[config.mk]
export PLATFORM = asap7
export DESIGN_NAME = md_hilo_ctrl_flat
export DESIGN_NICKNAME = d
export VERILOG_FILES = /design/src/rtl/md_pkg.sv /design/src/rtl/md_hilo_ctrl_if.sv /design/src/rtl/md_watchdog.sv /design/src/rtl/md_hilo_ctrl.sv /design/src/flat_wrapper.sv
export SDC_FILE = /design/constraint.sdc
export NUM_CORES = 1
export LEC_CHECK = 0
export BUFFER_PORTS_ARGS = -buffer_cell BUFx2_ASAP7_75t_R
export CAP_MARGIN = 0
export CORE_UTILIZATION = 35
export CORNER = BC
export DETAILED_ROUTE_END_ITERATION = 10
export SYNTH_ARGS = -nofsm -noshare
export SYNTH_HDL_FRONTEND = slang
export SYNTH_SLANG_ARGS = --single-unit
[constraint.sdc]
# times in ps, capacitances in fF
create_clock -name clk -period 290 [get_ports clk]
set_input_delay 43.5 -clock clk [delete_from_list [all_inputs] [get_ports clk]]
set_output_delay 43.5 -clock clk [all_outputs]
set_load 2 [all_outputs]
[src/rtl/md_pkg.sv]
// Shared types and constants for the HI/LO multiply/divide sequencer.
package md_pkg;

    localparam int unsigned DATA_W = 32;
    localparam int unsigned CS_W   = 2;

    typedef enum logic [2:0] {
        MD_NOP   = 3'd0,
        MD_MULT  = 3'd1,
        MD_MULTU = 3'd2,
        MD_DIV   = 3'd3,
        MD_DIVU  = 3'd4,
        MD_MTHI  = 3'd5,
        MD_MTLO  = 3'd6,
        MD_RSVD  = 3'd7
    } md_op_e;

    typedef enum logic [1:0] {
        ST_IDLE,
        ST_MUL_WAIT,
        ST_DIV_WAIT,
        ST_WRITE
    } md_state_e;

    localparam logic [CS_W-1:0] CS_LO   = 2'b00;
    localparam logic [CS_W-1:0] CS_BOTH = 2'b01;
    localparam logic [CS_W-1:0] CS_RDHI = 2'b10;
    localparam logic [CS_W-1:0] CS_HI   = 2'b11;

    localparam logic [DATA_W-1:0] DIV0_LO = 32'hFFFF_FFFF;

    // Pending HI/LO write: target select plus both data words
    typedef struct packed {
        logic [CS_W-1:0]   cs;
        logic [DATA_W-1:0] hi;
        logic [DATA_W-1:0] lo;
    } hilo_wr_t;

    function automatic logic op_is_signed(input md_op_e op);
        return (op == MD_MULT) || (op == MD_DIV);
    endfunction

endpackage

[src/rtl/md_hilo_ctrl_if.sv]
// Decode, multiplier, divider and HI/LO signals of the multiply/divide sequencer.
interface md_hilo_ctrl_if;
    import md_pkg::*;

    logic              ena;
    logic              op_valid;
    md_op_e            op;
    logic [DATA_W-1:0] rs_data;
    logic [DATA_W-1:0] rt_data;
    logic              mf_req;
    logic              mf_hi;
    logic              stall;
    logic              md_err;

    logic              mul_start;
    logic              mul_signed;
    logic [DATA_W-1:0] mul_a;
    logic [DATA_W-1:0] mul_b;
    logic              mul_done;
    logic [DATA_W-1:0] mul_hi;
    logic [DATA_W-1:0] mul_lo;

    logic              div_start;
    logic              div_signed;
    logic [DATA_W-1:0] div_a;
    logic [DATA_W-1:0] div_b;
    logic              div_done;
    logic [DATA_W-1:0] div_q;
    logic [DATA_W-1:0] div_r;

    logic              hilo_ena;
    logic              hilo_wena;
    logic              hilo_ready;
    logic [CS_W-1:0]   hilo_cs;
    logic [DATA_W-1:0] hilo_hi;
    logic [DATA_W-1:0] hilo_lo;

    modport master (
        output ena, op_valid, op, rs_data, rt_data, mf_req, mf_hi,
        output mul_done, mul_hi, mul_lo, div_done, div_q, div_r,
        input  stall, md_err, mul_start, mul_signed, mul_a, mul_b,
        input  div_start, div_signed, div_a, div_b,
        input  hilo_ena, hilo_wena, hilo_ready, hilo_cs, hilo_hi, hilo_lo
    );

    modport slave (
        input  ena, op_valid, op, rs_data, rt_data, mf_req, mf_hi,
        input  mul_done, mul_hi, mul_lo, div_done, div_q, div_r,
        output stall, md_err, mul_start, mul_signed, mul_a, mul_b,
        output div_start, div_signed, div_a, div_b,
        output hilo_ena, hilo_wena, hilo_ready, hilo_cs, hilo_hi, hilo_lo
    );

endinterface

[src/rtl/md_watchdog.sv]
// Wait-cycle counter that flags an expired multiply/divide after TIMEOUT cycles.
module md_watchdog #(
    parameter int unsigned TIMEOUT = 64,
    parameter int unsigned CNT_W   = 7
) (
    input  logic clk,
    input  logic rst,
    input  logic clr,
    input  logic en,
    output logic expired_c
);

    logic [CNT_W-1:0] cnt_q;
    logic [CNT_W-1:0] cnt_d;

    // The clearing cycle is itself the first counted wait cycle
    always_comb begin
        cnt_d = clr ? '0 : cnt_q;
        if (en) begin
            cnt_d = cnt_d + CNT_W'(1);
        end
    end

    assign expired_c = en && !clr && (cnt_q == CNT_W'(TIMEOUT - 1));

    always_ff @(posedge clk) begin
        if (rst) begin
            cnt_q <= '0;
        end else begin
            cnt_q <= cnt_d;
        end
    end

endmodule

[src/rtl/md_hilo_ctrl.sv]
// Sequences MULT/DIV/MTHI/MTLO into single HI/LO write strobes and stalls decode while busy.
module md_hilo_ctrl
    import md_pkg::*;
#(
    parameter int unsigned TIMEOUT = 64,
    parameter int unsigned CNT_W   = 7
) (
    input  logic          clk,
    input  logic          rst,
    md_hilo_ctrl_if.slave bus
);

    md_state_e         state_q,     state_d;
    logic              mul_start_q, mul_start_d;
    logic              div_start_q, div_start_d;
    logic              sgn_q,       sgn_d;
    logic [DATA_W-1:0] opa_q,       opa_d;
    logic [DATA_W-1:0] opb_q,       opb_d;
    hilo_wr_t          wr_q,        wr_d;
    logic              wena_q,      wena_d;
    logic              md_err_q,    md_err_d;

    logic wd_en_c;
    logic wd_clr_c;
    logic wd_expired_c;

    assign wd_en_c  = bus.ena && ((state_q == ST_MUL_WAIT) || (state_q == ST_DIV_WAIT));
    assign wd_clr_c = wd_en_c && (mul_start_q || div_start_q);

    md_watchdog #(
        .TIMEOUT (TIMEOUT),
        .CNT_W   (CNT_W)
    ) u_watchdog (
        .clk       (clk),
        .rst       (rst),
        .clr       (wd_clr_c),
        .en        (wd_en_c),
        .expired_c (wd_expired_c)
    );

    // Next-state and registered-output logic; done is ignored in the start-pulse cycle
    always_comb begin
        state_d     = state_q;
        mul_start_d = 1'b0;
        div_start_d = 1'b0;
        sgn_d       = sgn_q;
        opa_d       = opa_q;
        opb_d       = opb_q;
        wr_d        = wr_q;
        wena_d      = 1'b0;
        md_err_d    = 1'b0;

        case (state_q)
            ST_IDLE: begin
                if (bus.op_valid) begin
                    case (bus.op)
                        MD_MULT, MD_MULTU: begin
                            opa_d       = bus.rs_data;
                            opb_d       = bus.rt_data;
                            sgn_d       = op_is_signed(bus.op);
                            mul_start_d = 1'b1;
                            state_d     = ST_MUL_WAIT;
                        end
                        MD_DIV, MD_DIVU: begin
                            opa_d = bus.rs_data;
                            opb_d = bus.rt_data;
                            sgn_d = op_is_signed(bus.op);
                            if (bus.rt_data == '0) begin
                                wr_d    = '{cs: CS_BOTH, hi: bus.rs_data, lo: DIV0_LO};
                                wena_d  = 1'b1;
                                state_d = ST_WRITE;
                            end else begin
                                div_start_d = 1'b1;
                                state_d     = ST_DIV_WAIT;
                            end
                        end
                        MD_MTHI: begin
                            wr_d.cs = CS_HI;
                            wr_d.hi = bus.rs_data;
                            wena_d  = 1'b1;
                            state_d = ST_WRITE;
                        end
                        MD_MTLO: begin
                            wr_d.cs = CS_LO;
                            wr_d.lo = bus.rs_data;
                            wena_d  = 1'b1;
                            state_d = ST_WRITE;
                        end
                        default: ;
                    endcase
                end
            end
            ST_MUL_WAIT: begin
                if (!mul_start_q) begin
                    if (bus.mul_done) begin
                        wr_d    = '{cs: CS_BOTH, hi: bus.mul_hi, lo: bus.mul_lo};
                        wena_d  = 1'b1;
                        state_d = ST_WRITE;
                    end else if (wd_expired_c) begin
                        md_err_d = 1'b1;
                        state_d  = ST_IDLE;
                    end
                end
            end
            ST_DIV_WAIT: begin
                if (!div_start_q) begin
                    if (bus.div_done) begin
                        wr_d    = '{cs: CS_BOTH, hi: bus.div_r, lo: bus.div_q};
                        wena_d  = 1'b1;
                        state_d = ST_WRITE;
                    end else if (wd_expired_c) begin
                        md_err_d = 1'b1;
                        state_d  = ST_IDLE;
                    end
                end
            end
            ST_WRITE: begin
                state_d = ST_IDLE;
            end
            default: begin
                state_d = ST_IDLE;
            end
        endcase
    end

    always_ff @(posedge clk) begin
        if (rst) begin
            state_q     <= ST_IDLE;
            mul_start_q <= 1'b0;
            div_start_q <= 1'b0;
            sgn_q       <= 1'b0;
            opa_q       <= '0;
            opb_q       <= '0;
            wr_q        <= '{cs: CS_RDHI, hi: '0, lo: '0};
            wena_q      <= 1'b0;
            md_err_q    <= 1'b0;
        end else if (bus.ena) begin
            state_q     <= state_d;
            mul_start_q <= mul_start_d;
            div_start_q <= div_start_d;
            sgn_q       <= sgn_d;
            opa_q       <= opa_d;
            opb_q       <= opb_d;
            wr_q        <= wr_d;
            wena_q      <= wena_d;
            md_err_q    <= md_err_d;
        end
    end

    assign bus.stall      = (bus.op_valid || bus.mf_req) && (state_q != ST_IDLE);
    assign bus.md_err     = md_err_q;
    assign bus.mul_start  = mul_start_q;
    assign bus.mul_signed = sgn_q;
    assign bus.mul_a      = opa_q;
    assign bus.mul_b      = opb_q;
    assign bus.div_start  = div_start_q;
    assign bus.div_signed = sgn_q;
    assign bus.div_a      = opa_q;
    assign bus.div_b      = opb_q;
    assign bus.hilo_ena   = bus.ena;
    assign bus.hilo_wena  = wena_q && bus.ena;
    assign bus.hilo_ready = wena_q && bus.ena;
    assign bus.hilo_hi    = wr_q.hi;
    assign bus.hilo_lo    = wr_q.lo;

    // Outside WRITE the select follows the MFHI/MFLO read request
    assign bus.hilo_cs = (state_q == ST_WRITE) ? wr_q.cs :
                         ((bus.mf_req && !bus.mf_hi) ? CS_LO : CS_RDHI);

endmodule

[src/flat_wrapper.sv]
// flat-port wrapper written by rule: the top's interface ports become plain ports
module md_hilo_ctrl_flat import md_pkg::*;
#(
    parameter int unsigned TIMEOUT = 64,
    parameter int unsigned CNT_W   = 7
)
  (clk, rst, bus_ena, bus_op_valid, bus_op, bus_rs_data, bus_rt_data, bus_mf_req, bus_mf_hi, bus_mul_done, bus_mul_hi, bus_mul_lo, bus_div_done, bus_div_q, bus_div_r, bus_stall, bus_md_err, bus_mul_start, bus_mul_signed, bus_mul_a, bus_mul_b, bus_div_start, bus_div_signed, bus_div_a, bus_div_b, bus_hilo_ena, bus_hilo_wena, bus_hilo_ready, bus_hilo_cs, bus_hilo_hi, bus_hilo_lo);
  md_hilo_ctrl_if bus_i ();
  input  logic clk;
  input  logic rst;
  input wire logic [$bits(bus_i.ena)-1:0] bus_ena;
  input wire logic [$bits(bus_i.op_valid)-1:0] bus_op_valid;
  input wire logic [$bits(bus_i.op)-1:0] bus_op;
  input wire logic [$bits(bus_i.rs_data)-1:0] bus_rs_data;
  input wire logic [$bits(bus_i.rt_data)-1:0] bus_rt_data;
  input wire logic [$bits(bus_i.mf_req)-1:0] bus_mf_req;
  input wire logic [$bits(bus_i.mf_hi)-1:0] bus_mf_hi;
  input wire logic [$bits(bus_i.mul_done)-1:0] bus_mul_done;
  input wire logic [$bits(bus_i.mul_hi)-1:0] bus_mul_hi;
  input wire logic [$bits(bus_i.mul_lo)-1:0] bus_mul_lo;
  input wire logic [$bits(bus_i.div_done)-1:0] bus_div_done;
  input wire logic [$bits(bus_i.div_q)-1:0] bus_div_q;
  input wire logic [$bits(bus_i.div_r)-1:0] bus_div_r;
  output wire logic [$bits(bus_i.stall)-1:0] bus_stall;
  output wire logic [$bits(bus_i.md_err)-1:0] bus_md_err;
  output wire logic [$bits(bus_i.mul_start)-1:0] bus_mul_start;
  output wire logic [$bits(bus_i.mul_signed)-1:0] bus_mul_signed;
  output wire logic [$bits(bus_i.mul_a)-1:0] bus_mul_a;
  output wire logic [$bits(bus_i.mul_b)-1:0] bus_mul_b;
  output wire logic [$bits(bus_i.div_start)-1:0] bus_div_start;
  output wire logic [$bits(bus_i.div_signed)-1:0] bus_div_signed;
  output wire logic [$bits(bus_i.div_a)-1:0] bus_div_a;
  output wire logic [$bits(bus_i.div_b)-1:0] bus_div_b;
  output wire logic [$bits(bus_i.hilo_ena)-1:0] bus_hilo_ena;
  output wire logic [$bits(bus_i.hilo_wena)-1:0] bus_hilo_wena;
  output wire logic [$bits(bus_i.hilo_ready)-1:0] bus_hilo_ready;
  output wire logic [$bits(bus_i.hilo_cs)-1:0] bus_hilo_cs;
  output wire logic [$bits(bus_i.hilo_hi)-1:0] bus_hilo_hi;
  output wire logic [$bits(bus_i.hilo_lo)-1:0] bus_hilo_lo;
  assign bus_i.ena = bus_ena;
  assign bus_i.op_valid = bus_op_valid;
  assign bus_i.op = bus_op;
  assign bus_i.rs_data = bus_rs_data;
  assign bus_i.rt_data = bus_rt_data;
  assign bus_i.mf_req = bus_mf_req;
  assign bus_i.mf_hi = bus_mf_hi;
  assign bus_i.mul_done = bus_mul_done;
  assign bus_i.mul_hi = bus_mul_hi;
  assign bus_i.mul_lo = bus_mul_lo;
  assign bus_i.div_done = bus_div_done;
  assign bus_i.div_q = bus_div_q;
  assign bus_i.div_r = bus_div_r;
  assign bus_stall = bus_i.stall;
  assign bus_md_err = bus_i.md_err;
  assign bus_mul_start = bus_i.mul_start;
  assign bus_mul_signed = bus_i.mul_signed;
  assign bus_mul_a = bus_i.mul_a;
  assign bus_mul_b = bus_i.mul_b;
  assign bus_div_start = bus_i.div_start;
  assign bus_div_signed = bus_i.div_signed;
  assign bus_div_a = bus_i.div_a;
  assign bus_div_b = bus_i.div_b;
  assign bus_hilo_ena = bus_i.hilo_ena;
  assign bus_hilo_wena = bus_i.hilo_wena;
  assign bus_hilo_ready = bus_i.hilo_ready;
  assign bus_hilo_cs = bus_i.hilo_cs;
  assign bus_hilo_hi = bus_i.hilo_hi;
  assign bus_hilo_lo = bus_i.hilo_lo;
  md_hilo_ctrl #(.TIMEOUT(TIMEOUT), .CNT_W(CNT_W)) u_core (.clk(clk), .rst(rst), .bus(bus_i));
endmodule
[asap7_excerpts/config.mk]
# From asap7/config.mk (excerpt)
# A value set with ?= is a default, which the design's own settings replace.
export DONT_USE_CELLS          = *x1p*_ASAP7* *xp*_ASAP7*
export DONT_USE_CELLS          += SDF* ICG*
export IO_PLACER_H             ?= M4
export IO_PLACER_V             ?= M5
export MIN_ROUTING_LAYER       ?= M2
export MIN_CLK_ROUTING_LAYER   ?= M4
export MAX_ROUTING_LAYER       ?= M7
[asap7_excerpts/tech.lef]
# From asap7/lef/asap7_tech_1x_201209.lef (excerpt)
LAYER M1
  TYPE ROUTING ;
  DIRECTION VERTICAL ;
  PITCH 0.036 ;
  WIDTH 0.018 ;
END M1
LAYER M2
  TYPE ROUTING ;
  DIRECTION HORIZONTAL ;
  WIDTH 0.018 ;
  PITCH 0.045 0.036 ;
END M2
LAYER M3
  TYPE ROUTING ;
  DIRECTION VERTICAL ;
  PITCH 0.036 ;
  WIDTH 0.018 ;
END M3
LAYER M4
  TYPE ROUTING ;
  DIRECTION HORIZONTAL ;
  PITCH 0.048 ;
  WIDTH 0.024 ;
END M4
LAYER M5
  TYPE ROUTING ;
  DIRECTION VERTICAL ;
  PITCH 0.048 ;
  WIDTH 0.024 ;
END M5
LAYER M6
  TYPE ROUTING ;
  DIRECTION HORIZONTAL ;
  PITCH 0.064 ;
  WIDTH 0.032 ;
END M6
LAYER M7
  TYPE ROUTING ;
  DIRECTION VERTICAL ;
  PITCH 0.064 ;
  WIDTH 0.032 ;
  TYPE ROUTING ;
  DIRECTION VERTICAL ;
END M7
# From asap7/lef/asap7sc7p5t_28_R_1x_220121a.lef (excerpt)
SITE asap7sc7p5t
  CLASS CORE ;
  SIZE 0.054 BY 0.270 ;
END asap7sc7p5t
[asap7_excerpts/setRC.tcl]
# From asap7/setRC.tcl (excerpt)
# kohm/um and fF/um, for estimates until the routed wires are extracted.
set_layer_rc -layer M2 -resistance 4.62311E-02 -capacitance 1.84542E-01
set_layer_rc -layer M3 -resistance 3.63251E-02 -capacitance 1.53955E-01
set_layer_rc -layer M4 -resistance 2.03083E-02 -capacitance 1.89434E-01
set_layer_rc -layer M5 -resistance 1.93005E-02 -capacitance 1.71593E-01
set_layer_rc -layer M6 -resistance 1.18619E-02 -capacitance 1.76146E-01
set_layer_rc -layer M7 -resistance 1.25311E-02 -capacitance 1.47030E-01
set_wire_rc -signal -resistance 3.23151E-02 -capacitance 1.73323E-01
set_wire_rc -clock -resistance 5.13971E-02 -capacitance 1.44549E-01
[asap7_excerpts/cells.lib]
/* Parts of the Liberty data used for synthesis and timing (excerpt, values as in the source).
   Cells: for some kinds of gate, the type with the most total area after synthesis of run 1. It
   also covers part of the worst setup path after layout of run 1. Some of that path's arcs have
   their delay table, with only the index points near the path's slews and loads. Further tables are
   examples, with their first few index points only. All files have the units and conditions of the
   first. Everything else is left out. */
/* asap7/lib/NLDM/asap7sc7p5t_INVBUF_RVT_FF_nldm_220122.lib.gz */
library (asap7sc7p5t_INVBUF_RVT_FF_nldm_211120) {
  delay_model : table_lookup;
  capacitive_load_unit (1,ff);
  leakage_power_unit : "1pW";
  time_unit : "1ps";
  voltage_unit : "1V";
  input_threshold_pct_fall : 50;
  input_threshold_pct_rise : 50;
  nom_temperature : 0;
  nom_voltage : 0.77;
  output_threshold_pct_fall : 50;
  output_threshold_pct_rise : 50;
  slew_lower_threshold_pct_fall : 10;
  slew_lower_threshold_pct_rise : 10;
  slew_upper_threshold_pct_fall : 90;
  slew_upper_threshold_pct_rise : 90;
  operating_conditions (PVT_0P77V_0C) {
    process : 1;
    temperature : 0;
    voltage : 0.77;
  }
  lu_table_template (delay_template_7x7_x1) {
    variable_1 : input_net_transition;
    variable_2 : total_output_net_capacitance;
  }
  cell (BUFx2_ASAP7_75t_R) {
    area : 0.0729;
    leakage_power () {
      value : 86.9786;
    }
    pin (Y) {
      direction : output;
      function : "A";
      timing () {
        related_pin : "A";
        timing_sense : positive_unate;
        timing_type : combinational;
        cell_rise (delay_template_7x7_x1) {
          index_1 ("5, 10");
          index_2 ("1.44, 2.88");
          values ( \
            "12.833, 15.1458", \
            "14.375, 16.6819" \
          );
        }
      }
    }
    pin (A) {
      direction : input;
      capacitance : 0.577042;
      rise_capacitance : 0.577042;
      fall_capacitance : 0.576706;
    }
  }
  cell (BUFx4f_ASAP7_75t_R) {
    area : 0.11664;
    pin (Y) {
      direction : output;
      function : "A";
      timing () {
        related_pin : "A";
        timing_sense : positive_unate;
        timing_type : combinational;
        cell_fall (delay_template_7x7_x1) {
          index_1 ("20, 40, 80");
          index_2 ("11.52, 23.04, 46.08");
          values ( \
            "23.497, 30.4303, 44.0261", \
            "28.3201, 35.3996, 48.9658", \
            "35.071, 42.2038, 55.8164" \
          );
        }
      }
    }
    pin (A) {
      direction : input;
      capacitance : 1.08995;
      rise_capacitance : 1.08995;
      fall_capacitance : 1.08939;
    }
  }
  cell (INVx1_ASAP7_75t_R) {
    area : 0.04374;
    leakage_power () {
      value : 32.6162;
    }
    pin (Y) {
      direction : output;
      function : "!A";
    }
    pin (A) {
      direction : input;
      capacitance : 0.683716;
      rise_capacitance : 0.683678;
      fall_capacitance : 0.683716;
    }
  }
}
/* asap7/lib/NLDM/asap7sc7p5t_OA_RVT_FF_nldm_211120.lib.gz */
library (asap7sc7p5t_OA_RVT_FF_nldm_211120) {
  lu_table_template (delay_template_7x7_x1) {
    variable_1 : input_net_transition;
    variable_2 : total_output_net_capacitance;
  }
  power_lut_template (power_template_7x7_x1) {
    variable_1 : input_transition_time;
    variable_2 : total_output_net_capacitance;
  }
  cell (OA211x2_ASAP7_75t_R) {
    area : 0.11664;
    leakage_power () {
      value : 109.87;
    }
    pin (Y) {
      direction : output;
      function : "(A1 * B * C) + (A2 * B * C)";
      timing () {
        related_pin : "A1";
        timing_sense : positive_unate;
        timing_type : combinational;
        cell_fall (delay_template_7x7_x1) {
          index_1 ("40, 80, 160");
          index_2 ("1.44, 2.88, 5.76");
          values ( \
            "29.6306, 32.4652, 37.0322", \
            "35.9326, 38.8888, 43.6299", \
            "45.5305, 48.688, 53.6975" \
          );
        }
      }
      internal_power () {
        related_pin : "C";
        when : "(!A1 * A2 * B)";
        rise_power (power_template_7x7_x1) {
          index_1 ("5, 10, 20");
          index_2 ("1.44, 2.88, 5.76");
          values ( \
            "0.241871, 0.248194, 0.257926", \
            "0.239628, 0.245737, 0.255553", \
            "0.236844, 0.242005, 0.245015" \
          );
        }
      }
    }
    pin (A1) {
      direction : input;
      capacitance : 0.541166;
      rise_capacitance : 0.536639;
      fall_capacitance : 0.541166;
    }
    pin (A2) {
      direction : input;
      capacitance : 0.570419;
      rise_capacitance : 0.570067;
      fall_capacitance : 0.570419;
    }
    pin (B) {
      direction : input;
      capacitance : 0.437017;
      rise_capacitance : 0.437017;
      fall_capacitance : 0.430291;
    }
    pin (C) {
      direction : input;
      capacitance : 0.447261;
      rise_capacitance : 0.447261;
      fall_capacitance : 0.439142;
    }
  }
}
/* asap7/lib/NLDM/asap7sc7p5t_SIMPLE_RVT_FF_nldm_211120.lib.gz */
library (asap7sc7p5t_SIMPLE_RVT_FF_nldm_250407) {
  lu_table_template (delay_template_7x7) {
    variable_1 : input_net_transition;
    variable_2 : total_output_net_capacitance;
  }
  cell (NOR2x1_ASAP7_75t_R) {
    area : 0.08748;
    pin (Y) {
      direction : output;
      function : "(!A * !B)";
      timing () {
        related_pin : "B";
        timing_sense : negative_unate;
        timing_type : combinational;
        cell_rise (delay_template_7x7) {
          index_1 ("5, 10, 20");
          index_2 ("0.72, 1.44, 2.88");
          values ( \
            "5.97304, 7.93538, 11.7201", \
            "7.35075, 9.4301, 13.2457", \
            "9.11875, 11.9025, 16.3684" \
          );
        }
      }
    }
    pin (A) {
      direction : input;
      capacitance : 1.08944;
      rise_capacitance : 1.05275;
      fall_capacitance : 1.08944;
    }
    pin (B) {
      direction : input;
      capacitance : 1.10419;
      rise_capacitance : 1.10419;
      fall_capacitance : 1.10223;
    }
  }
}
/* asap7/lib/NLDM/asap7sc7p5t_SEQ_RVT_FF_nldm_220123.lib */
library (asap7sc7p5t_SEQ_RVT_FF_nldm_220123) {
  lu_table_template (delay_template_7x7) {
    variable_1 : input_net_transition;
    variable_2 : total_output_net_capacitance;
  }
  power_lut_template (passive_power_template_7x1) {
    variable_1 : input_transition_time;
  }
  cell (DFFHQNx1_ASAP7_75t_R) {
    area : 0.2916;
    leakage_power () {
      value : 150.698;
    }
    pin (QN) {
      direction : output;
      function : "IQN";
    }
    pin (CLK) {
      direction : input;
      capacitance : 0.52201;
      rise_capacitance : 0.517449;
      fall_capacitance : 0.52201;
      internal_power () {
        when : "(!D * !QN)";
        fall_power (passive_power_template_7x1) {
          index_1 ("5, 10");
          values ( \
            "0.729938, 0.724046" \
          );
        }
      }
    }
    pin (D) {
      direction : input;
      capacitance : 0.62135;
      rise_capacitance : 0.62135;
      fall_capacitance : 0.619256;
    }
    ff (IQN,IQNN) {
      clocked_on : "CLK";
      next_state : "!D";
    }
  }
  cell (DFFHQNx2_ASAP7_75t_R) {
    area : 0.30618;
    pin (QN) {
      direction : output;
      function : "IQN";
      timing () {
        related_pin : "CLK";
        timing_sense : non_unate;
        timing_type : rising_edge;
        cell_fall (delay_template_7x7) {
          index_1 ("5, 10, 20");
          index_2 ("2.88, 5.76, 11.52");
          values ( \
            "43.9944, 50.5164, 60.307", \
            "45.5373, 52.0612, 61.8517", \
            "48.2708, 54.794, 64.5851" \
          );
        }
      }
    }
    pin (CLK) {
      direction : input;
      capacitance : 0.521959;
      rise_capacitance : 0.517415;
      fall_capacitance : 0.521959;
    }
    pin (D) {
      direction : input;
      capacitance : 0.621553;
      rise_capacitance : 0.621553;
      fall_capacitance : 0.619432;
    }
    ff (IQN,IQNN) {
      clocked_on : "CLK";
      next_state : "!D";
    }
  }
}
======== Word level (Yosys, flattened, before mapping) ========
Cells that the tools add are included.
Widths: inputs -> output; s select.
word-level totals
  bits in writable memories ............... 0
  logic and storage cells ................. 103
  output and inout port bits .............. 203
  input bits .............................. 203
  bits in registers ....................... 144
  latch bits .............................. 0
  memory bits (read-only) ................. 0
  memories ................................ 0
operators by class
  divide/modulo/power cells ............... 0
  bitwise logic cells ..................... 0
  mux-type cells .......................... 44
  shift-type cells ........................ 0
  equal/unequal tests ..................... 20
  add/subtract/negate cells ............... 1
  magnitude comparators ................... 0
  reduce and logical (&&, ||, !) cells .... 26
  multiply operators ...................... 0
operators with widths
  kind                 count
  $mux 66              6
  $pmux 66 s3          1
  $pmux 32 s2          2
  $logic_not 32->1     1
  $reduce_and 9->1     3
  $mux 1               19
  $mux 2               8
  $mux 7               2
  $pmux 2 s3           2
  $ne 2x2->1 const B   5
  $eq 3x3->1 const B   3
  $ne 4x4->1 const B   2
  $pmux 2 s4           1
  $add 7x1->7 const B  1
  $eq 7x6->1 const B   1
  $logic_and 1x1->1    7
  $eq 3x2->1 const B   2
  $ne 3x3->1 const B   2
  $reduce_or 2->1      3
  $reduce_and 5->1     1
  $eq 2x2->1 const B   2
  $logic_or 1x1->1     4
  $pmux 1 s2           2
  $reduce_and 4->1     1
  9 further kinds      10

======== Depth between registers and ports, before layout ========
Gate-level depths: netlist of run 1.
  word-level depth ........................ 11
  mapped depth ............................ 9
  mapped depth without buffers ............ 6

======== Hierarchy ========
A second synthesis of run 1 with hierarchy kept.
second synthesis, totals
  cells, all modules ...................... 1163
  area, all modules ....................... 132.518 um2
by module, submodules not included
  module        seq. area each (um2)  instances  area an instance (um2)  cells each
  md_hilo_ctrl  39.949                1          128.056                 1131
  md_watchdog   2.041                 1          4.461                   32

======== Worst setup path after synthesis of run 1 ========
OpenSTA, ideal clock, no wires.
  path type ............................... in2reg
  from .................................... input port bus_rt_data[13]
  to ...................................... register u_core.wr_q (netlist bit u_core.bus.hilo_hi[31])
  stages .................................. 8
  library setup time ...................... 15.0 ps
  path slack .............................. 59.9 ps
  buffers on the path ..................... 2
  arrival ................................. 215.0 ps
  data required time ...................... 275.0 ps
  cell sequence ........................... OR4x1 OR5x1 OR4x1 OA21x2 BUFx6f NOR2x2 BUFx6f OA21x2
on the way
  longest elaborated chain between the ends .. 3
RTL lines
  item                        line                 text
  from (decl)                 flat_wrapper.sv:15   input wire logic [$bits(bus_i.rt_data)-1:0] bus_rt_data;
  $logic_not 32->1            md_hilo_ctrl.sv:68   if (bus.rt_data == '0) begin
  $ne 3x2->1 (no line)        --
  $reduce_and 9->1 (no line)  --
  to (signal assigned)        md_hilo_ctrl.sv:134  wr_q <= '{cs: CS_RDHI, hi: '0, lo: '0};
  to (signal assigned)        md_hilo_ctrl.sv:144  wr_q <= wr_d;
  to (decl)                   md_hilo_ctrl.sv:19   hilo_wr_t wr_q, wr_d;
No other way between the ends.
A chain may end at the register's enable or synchronous reset.

======== Final worst setup path of run 1 ========
  from .................................... register u_core.state_q[1]
  to ...................................... output port bus_hilo_cs[1]
on the way
  longest elaborated chain between the ends .. 2
RTL lines
  item                    line                 text
  from (decl)             md_hilo_ctrl.sv:13   md_state_e state_q, state_d;
  from (signal assigned)  md_hilo_ctrl.sv:138  state_q <= state_d;
  $eq 2x2->1              md_hilo_ctrl.sv:167  assign bus.hilo_cs = (state_q == ST_WRITE) ? wr_q.cs :
  $mux 2                  md_hilo_ctrl.sv:167
  to (decl)               flat_wrapper.sv:37   output wire logic [$bits(bus_i.hilo_cs)-1:0] bus_hilo_cs;
No other way between the ends.

======== Cells and area after synthesis of run 1, for the excerpt's cell types ========
cells by type
  cell                           count  area (um2)
  DFFHQNx1                       144    41.990
  OA211x2                        162    18.896
  BUFx2                          198    14.434
  INVx1                          150    6.561
  NOR2x1                         41     3.587
  BUFx4f                         5      0.583
  types not in the excerpt (26)  397    43.696
  total                          1097   129.747

======== Cell delays on the worst setup path of the routed design of run 1 ========
Extracted parasitics: loads include the wires, and delays are computed at the effective capacitance, not at the whole load.
start of the path
  path type ............................... reg2out
  launch clock arrival .................... 63.4 ps
arcs
  cell      timing arc  transitions   wire delay to the input (ps)  input transition (ps)  load capacitance (fF)  arc delay (ps)
  DFFHQNx2  CLK -> QN   rise -> fall  0.0                           13.2                   7.73                   55.5
  BUFx4f    A -> Y      fall -> fall  2.2                           36.3                   44.25                  32.3
  OA211x2   A1 -> Y     fall -> fall  33.6                          117.7                  1.13                   39.8
  NOR2x1    B -> Y      fall -> rise  0.0                           11.2                   0.67                   7.4
  BUFx2     A -> Y      rise -> rise  0.1                           8.9                    2.17                   15.1
end of the path
  arrival ................................. 249.6 ps
  data required time ...................... 246.5 ps
  path slack .............................. -3.1 ps

==> qor.csv, run 1 <==
stage,metric,value,unit
power,power.density,16300,mW/mm^2
cts,cts_made_buffers,17,
power,pwr-share-clk,32.9,%
power,switching_share,30.5,%
power,power_frac_seq,34.8,%
cts,postCtsSetupBuffers,0,
critical_path,reg2reg_slack,36,ps
cts,clk_pin_slew,13,ps
logic_synthesis,synth_top_cell_by_area,DFFHQNx1,
final_layout,area_growth,23.9,%
timing,relSlewSlack,60.8,%
timing,max_freq,3.41,GHz
critical_path,critPathCapture,bus_hilo_cs[1],
power,pwr-share-comb,32.2,%
logic_synthesis,async_reset_ff_share,0,%
logic_synthesis,synthMostInstantiatedCell,BUFx2,
critical_path,reg2reg_from,u_core.state_q[1]$_SDFFE_PP0P_,
placed_design,gp_congestion,0.592,
logic_synthesis,yosysUniqueCellTypes,32,
power,total_power,2.62,mW
die,die_w,21.3,um
logic_synthesis,syn-num-nets,1300,
timing,finalHoldViolCount,0,
logic_synthesis,ys_warn_count,1,
die,io_pins,406,
critical_path,r2r_end,u_core.bus.div_a[5]$_SDFFE_PP0P_,
logic_synthesis,synth_area_leaders,"DFFHQNx1 32%, OA211x2 15%, BUFx2 11%",
logic_synthesis,synth_area,130,um^2
timing,hold_ws,3.45,ps
die,die_y,21.3,um
timing,rsz0062_at_grt,false,
placed_design,dp_hpwl,3180,um
cts,cts_tree,built,
global_route,grt-ovfl-total,0,
die,num_rows,71,
critical_path,endpoint_kind,primary output,
critical_path,startpoint,u_core.state_q[1]$_SDFFE_PP0P_,
detailed_routing,dr.first_iter.drc_count,207,
logic_synthesis,synthTopCellsByCount,"198 x BUFx2, 162 x OA211x2, 150 x INVx1",
logic_synthesis,syn-mean-instance-area,0.118,um^2
timing,period_needed,293,ps
detailed_routing,dr.pass1.iters,4,
job,cap_violations,0,
timing,fin_skew,3.62,ps
final_layout,nNetsFinal,1592,
global_route,grt_pass1_vias,10500,
timing,setup_viol,1,
detailed_routing,routed_wl,4090,um
timing,worstMarginPinSlew,125,ps
power,p_int,1.82,mW
power,leakagePower,104,nW
run_status,failed_checks,negative setup slack,
final_layout,n_antenna_cell,0,
final_layout,drive_gt1_share,62.3,%
cts,worstSkewPairLatency,63,ps
cts,clockBufferDepth,2,
logic_synthesis,syn-instance-count,1097,
run_status,outcome,finished with violations,
critical_path,crit_type,reg2out,
detailed_routing,via_count,11200,
global_route,groute.usage.overall,10.6,%
timing,maxSlewViolCount,0,
cts,h-tree-depth,4,
critical_path,cp_max_fo,59,
final_layout,instances_no_fill,1544,
cts,cts.sinks,144,
die,core,369,um^2
timing,timing.final.crit_share,101,%
critical_path,arrival,250,ps
cts,root_buffer,BUFx4,
logic_synthesis,yosysSeqAreaShare,32.4,%
detailed_routing,drc,0,
critical_path,r2r_cells,7,
power,vdd_ir_drop_max,4.92,mV
detailed_routing,wl_per_cell,2.65,um
timing,fin_ws,-3.06,ps
logic_synthesis,yosysTopAreaCellShare,32.4,%
placed_design,dp.cells,1456,
critical_path,startpoint_type,flip-flop,
min_path,min_path_type,in2reg,
die,dieArea,452,um^2
detailed_routing,via_per_inst,7.27,
logic_synthesis,synth_ff_type,DFFHQNx1,
power,p_sw,0.798,mW
die,start_util,35.2,%
detailed_routing,ant_nets,0,
final_layout,fin_util,43.6,%
global_route,grt_pass1_wl,5930,um
global_route,grt_max_degree,70,
logic_synthesis,ys_ff_latch,144,
timing,tns,-3.06,ps
critical_path,required,247,ps
placed_design,portBuffers,405,
-- cells in the final DEF (no fill, tap or decap), types with 31 or more instances in the layout --
cell type	instances
BUFx2	462
OA211x2	162
INVx1	148
DFFHQNx1	142
NAND2x1	70
OR2x2	67
OR3x1	49
NOR2x1	41
OA21x2	40
AO21x1	36
OA22x2	32
OA221x2	31
-- how the worst min path moves through the flow --
stage,to,from,depth (start not counted),slack (ps)
after detailed placement,u_core.wr_q[64]$_SDFFE_PP0P_,u_core.wr_q[64]$_SDFFE_PP0P_,1,36
after global placement,u_core.wr_q[64]$_SDFFE_PP0P_,u_core.wr_q[64]$_SDFFE_PP0P_,1,36
after CTS,u_core.bus.div_a[17]$_SDFFE_PP0P_,bus_rs_data[17],2,0.01
after global routing,u_core.bus.div_a[5]$_SDFFE_PP0P_,bus_rs_data[5],2,0.06
after floorplan,u_core.wr_q[64]$_SDFFE_PP0P_,u_core.wr_q[64]$_SDFFE_PP0P_,1,35
final,u_core.bus.div_a[20]$_SDFFE_PP0P_,bus_rs_data[20],2,3
-- sequential cells by signal, summed over array words and instances (netlist names) --
| register | flops |
|---|---|
| u_core.bus.div_a | 32 |
| u_core.wr_q | 2 |
| u_core.bus.div_start | 1 |
| u_core.bus.div_b | 32 |
| u_core.state_q | 2 |
| u_core.bus.hilo_hi | 32 |
| u_core.bus.md_err | 1 |
| u_core.u_watchdog.cnt_q | 7 |
| u_core.bus.div_signed | 1 |
| u_core.bus.hilo_lo | 32 |
| u_core.wena_q | 1 |
| u_core.bus.mul_start | 1 |
-- layer usage --
metal	global-route usage, %	wire length, um	vias up	part of all wire [%]
M7	0	0	-	0
M6	0	0	0	0
M5	5.22	296	0	7.2
M4	4.02	423	250	10
M3	19.4	1790	845	44
M2	23.8	1580	5918	39
M1	-	-	4205	-
-- worst max-delay path: stages (launching register included) --
cell and delay (ps):
DFFHQNx2 55, BUFx4f 32, OA211x2 40, NOR2x1 7
BUFx2 15
-- timing repair --
item	in CTS	in global routing
hold endpoints to repair	54	2
gates resized for setup	2	4
endpoints found under the setup margin	1	1
hold buffers	54	2
-- through the flow --
step,setup slack [ps],instance area (um^2)
detailed placement,24.9,150
finish,-3.06,161
floorplan,59.9,130
global route,0.636,161
CTS,3.22,161
global placement,25.4,150
-- power by group through the flow --
stage,logic (mW),clock network (mW),registers [mW]
finish,0.844,0.863,0.912
global route,0.879,0.898,0.915
CTS,0.844,0.876,0.912
detailed placement,0.825,0,0.936
global placement,0.824,0,0.935
floorplan,0.671,0,0.930
-- kinds of logic (layout without fill, tap and decap cells) --
logic type | after synthesis | after routing | share of synthesized area, %
buffers and inverters | 367 | 672 | 17.8
AO/OA/AOI/OAI | 321 | 321 | 31.5
AND/OR/NAND/NOR | 261 | 261 | 17.9
flip-flops | 144 | 144 | 32.4
XOR/XNOR | 4 | 4 | 0.506
-- cell type report --
class	count	area, um^2
multi-input combinational	586	64.7
timing repair buffer	490	36.8
sequential	144	42.0
clock buffer	22	4.99
tap	142	4.14
fill	1896	208
inverter	150	6.59
clock inverter	10	1.44
No activity file was read; power rests on OpenSTA's default activity.
==> run 2: changes to the inputs <==
Settings changed: GPL_TIMING_DRIVEN set to 0.
==> run 2 against run 1 <==
Against the previous run:
- the run now ends clean
- worst hold slack improved by 0.77 ps
- clock-buffer cell count rose by 1
- clock power rose by 11%
- sequential share of layout area fell by 2.2 points
- critical path depth rose by 2
- die area did not move
- clock skew rose by 0.46 ps
- flip-flop and latch count did not move
- global-route usage rose by 1.3 points
- combinational power rose by 13%
==> qor.csv, run 2 (same netlist as run 1, synthesis figures left out) <==
stage,metric,value,unit,change
detailed_routing,ant_nets,0,,unchanged
global_route,grt_pass1_vias,11300,,was 10500
run_status,outcome,completed,,was finished with violations
global_route,grt_max_degree,17,,was 70
die,core,369,um^2,unchanged
die,num_rows,71,,unchanged
final_layout,nNetsFinal,1780,,was 1592
detailed_routing,m2_length,1750,um,was 1580 um
detailed_routing,via_per_inst,7.07,,was 7.27
cts,clockBufferDepth,2,,unchanged
cts,clk_pin_slew,13,ps,about the same
global_route,grt-ovfl-total,0,,unchanged
final_layout,drive_gt1_share,66.5,%,was 62.3%
detailed_routing,dr.pass1.iters,4,,unchanged
final_layout,final_common_cell,BUFx2,,unchanged
power,power.density,16100,mW/mm^2,was 16300 mW/mm^2
die,dieArea,452,um^2,unchanged
timing,fin_skew,4.08,ps,was 3.62 ps
placed_design,gp_congestion,0.585,,was 0.592
critical_path,r2r_end,u_core.bus.div_a[22]$_SDFFE_PP0P_,,was u_core.bus.div_a[5]$_SDFFE_PP0P_
final_layout,area_growth,35.0,%,was 23.9%
critical_path,endpoint_kind,primary output,,unchanged
critical_path,reg2reg_from,u_core.state_q[0]$_SDFFE_PP0P_,,was u_core.state_q[1]$_SDFFE_PP0P_
critical_path,crit_type,reg2out,,unchanged
detailed_routing,wl_per_cell,2.66,um,was 2.65 um
power,leakagePower,116,nW,was 104 nW
timing,worstMarginPinSlew,54.8,ps,was 125 ps
die,io_pins,406,,unchanged
critical_path,arrival,237,ps,was 250 ps
die,die_w,21.3,um,unchanged
power,vdd_ir_drop_max,5.40,mV,was 4.92 mV
timing,finalHoldViolCount,0,,unchanged
critical_path,startpoint_type,flip-flop,,unchanged
critical_path,required,247,ps,about the same
global_route,groute.usage.overall,12.0,%,was 10.6%
cts,cts.sinks,144,,unchanged
job,cap_violations,0,,unchanged
placed_design,portBuffers,402,,was 405
detailed_routing,drc,0,,unchanged
timing,period_needed,280,ps,was 293 ps
cts,worstSkewPairLatency,65,ps,was 63 ps
final_layout,final_cell_mix,"658 x BUFx2, 162 x OA211x2, 148 x INVx1",,"was 462 x BUFx2, 162 x OA211x2, 148 x INVx1"
min_path,hold_depth,2,,unchanged
detailed_routing,wl_m3,2060,um,was 1790 um
timing,max_freq,3.57,GHz,was 3.41 GHz
detailed_routing,wl_m4,469,um,was 423 um
timing,setup_viol,0,,was 1
power,total_power,2.82,mW,was 2.62 mW
timing,relSlewSlack,82.9,%,was 60.8%
die,die_y,21.3,um,unchanged
cts,root_buffer,BUFx4,,unchanged
detailed_routing,via_count,12200,,was 11200
timing,timing.final.crit_share,96.7,%,was 101%
global_route,grt_pass1_wl,6590,um,was 5930 um
cts,postCtsSetupBuffers,0,,unchanged
timing,rsz0062_at_grt,false,,unchanged
cts,cts_made_buffers,17,,unchanged
critical_path,cp_max_fo,10,,was 59
cts,h-tree-depth,4,,unchanged
placed_design,dp_hpwl,3770,um,was 3180 um
min_path,min_path_type,in2reg,,unchanged
timing,tns,0,ps,was -3.06 ps
critical_path,reg2reg_slack,38,ps,was 36 ps
timing,maxSlewViolCount,0,,unchanged
min_path,holdCritStartpoint,bus_rs_data[4],,was bus_rs_data[20]
final_layout,n_antenna_cell,0,,unchanged
cts,cts_tree,built,,unchanged
die,start_util,35.2,%,unchanged
detailed_routing,dr.first_iter.drc_count,270,,was 207
min_path,whs_endpoint,u_core.bus.div_a[4]$_SDFFE_PP0P_,,was u_core.bus.div_a[20]$_SDFFE_PP0P_
detailed_routing,routed_wl,4610,um,was 4090 um
critical_path,r2r_cells,9,,was 7
[run 2: cell count changes in the layout (fill, tap and decap cells not counted), moves of 2 or more]
cell and change:
DFFHQNx2 -2, CKINVDCx5p33 +3, INVx5 -2, BUFx24 +2, BUFx4f +5, BUFx2 +196
INVx3 -3, BUFx3 -6, DFFHQNx1 +2, BUFx6f -7
[run 2: worst max-delay path, stage by stage, from the launching register on]
cell      delay (ps)
DFFHQNx1          38
BUFx3             24
BUFx2             27
BUFx2             29
OA211x2           29
NOR2x1             7
BUFx2             15
[run 2: area by class of cell]
type / count / area (um^2)
Tap cell: 142 / 4.14
Clock inverter: 9 / 1.90
Fill cell: 2082 / 193
Clock buffer: 23 / 5.67
Multi-Input combinational cell: 586 / 64.7
Sequential cell: 144 / 42.0
Buffer: 216 / 16.4
Inverter: 150 / 6.59
Timing Repair Buffer: 462 / 33.7
[run 2: worst max-delay path by stage]
stage | start | endpoint | slack, ps | cells past startpoint
2_1_floorplan | bus_rt_data[13] | u_core.bus.hilo_hi[31]$_SDFFE_PP0P_ | 60 | 8
3_3_place_gp | bus_rt_data[30] | u_core.bus.hilo_lo[7]$_SDFFE_PP0P_ | 18 | 8
3_5_place_dp | bus_rt_data[30] | u_core.bus.hilo_lo[7]$_SDFFE_PP0P_ | 17 | 8
4_1_cts | u_core.state_q[0]$_SDFFE_PP0P_ | bus_hilo_cs[1] | 4 | 7
5_1_grt | u_core.state_q[0]$_SDFFE_PP0P_ | bus_hilo_cs[1] | 0.4 | 6
6_report | u_core.state_q[0]$_SDFFE_PP0P_ | bus_hilo_cs[1] | 10 | 6
[run 2: metrics by stage]
| step | util (%) | hold WS [ps] | instances | cell area (um^2) | worst slack (ps) |
|---|---|---|---|---|---|
| 3_5_place_dp | 44.3 | 37.6 | 1641 | 163 | 16.7 |
| 4_1_cts | 47.4 | 0.0199 | 1728 | 175 | 4.34 |
| 6_report | 47.5 | 4.22 | 1732 | 175 | 9.53 |
| 5_1_grt | 47.5 | 0.174 | 1732 | 175 | 0.414 |
| 2_1_floorplan | - | 34.8 | 1097 | 130 | 59.9 |
| 3_3_place_gp | 44.3 | 37.3 | 1641 | 163 | 17.5 |
[run 2: timing repair]
item / 4_1_cts / 5_1_grt
resized for setup: 2 / 1
hold endpoints to repair: 55 / 5
hold buffers: 55 / 5
pin swaps: 0 / 0
setup endpoints to repair: 1 / 1
[run 2: power by group]
part	total (mW)	internal (mW)	switching (mW)
sequential	0.909	0.867	0.0422
clock	0.960	0.592	0.368
combinational	0.951	0.505	0.445
[run 2: per-layer routing]
metal | vias to the layer above | share of wire, % | global-route usage, %
M1 | 4580 | - | -
M2 | 6438 | 38 | 26.4
M3 | 954 | 45 | 22.5
M4 | 271 | 10 | 4.12
M5 | 2 | 7.3 | 5.84
M6 | 0 | 0 | 0
M7 | - | 0 | 0
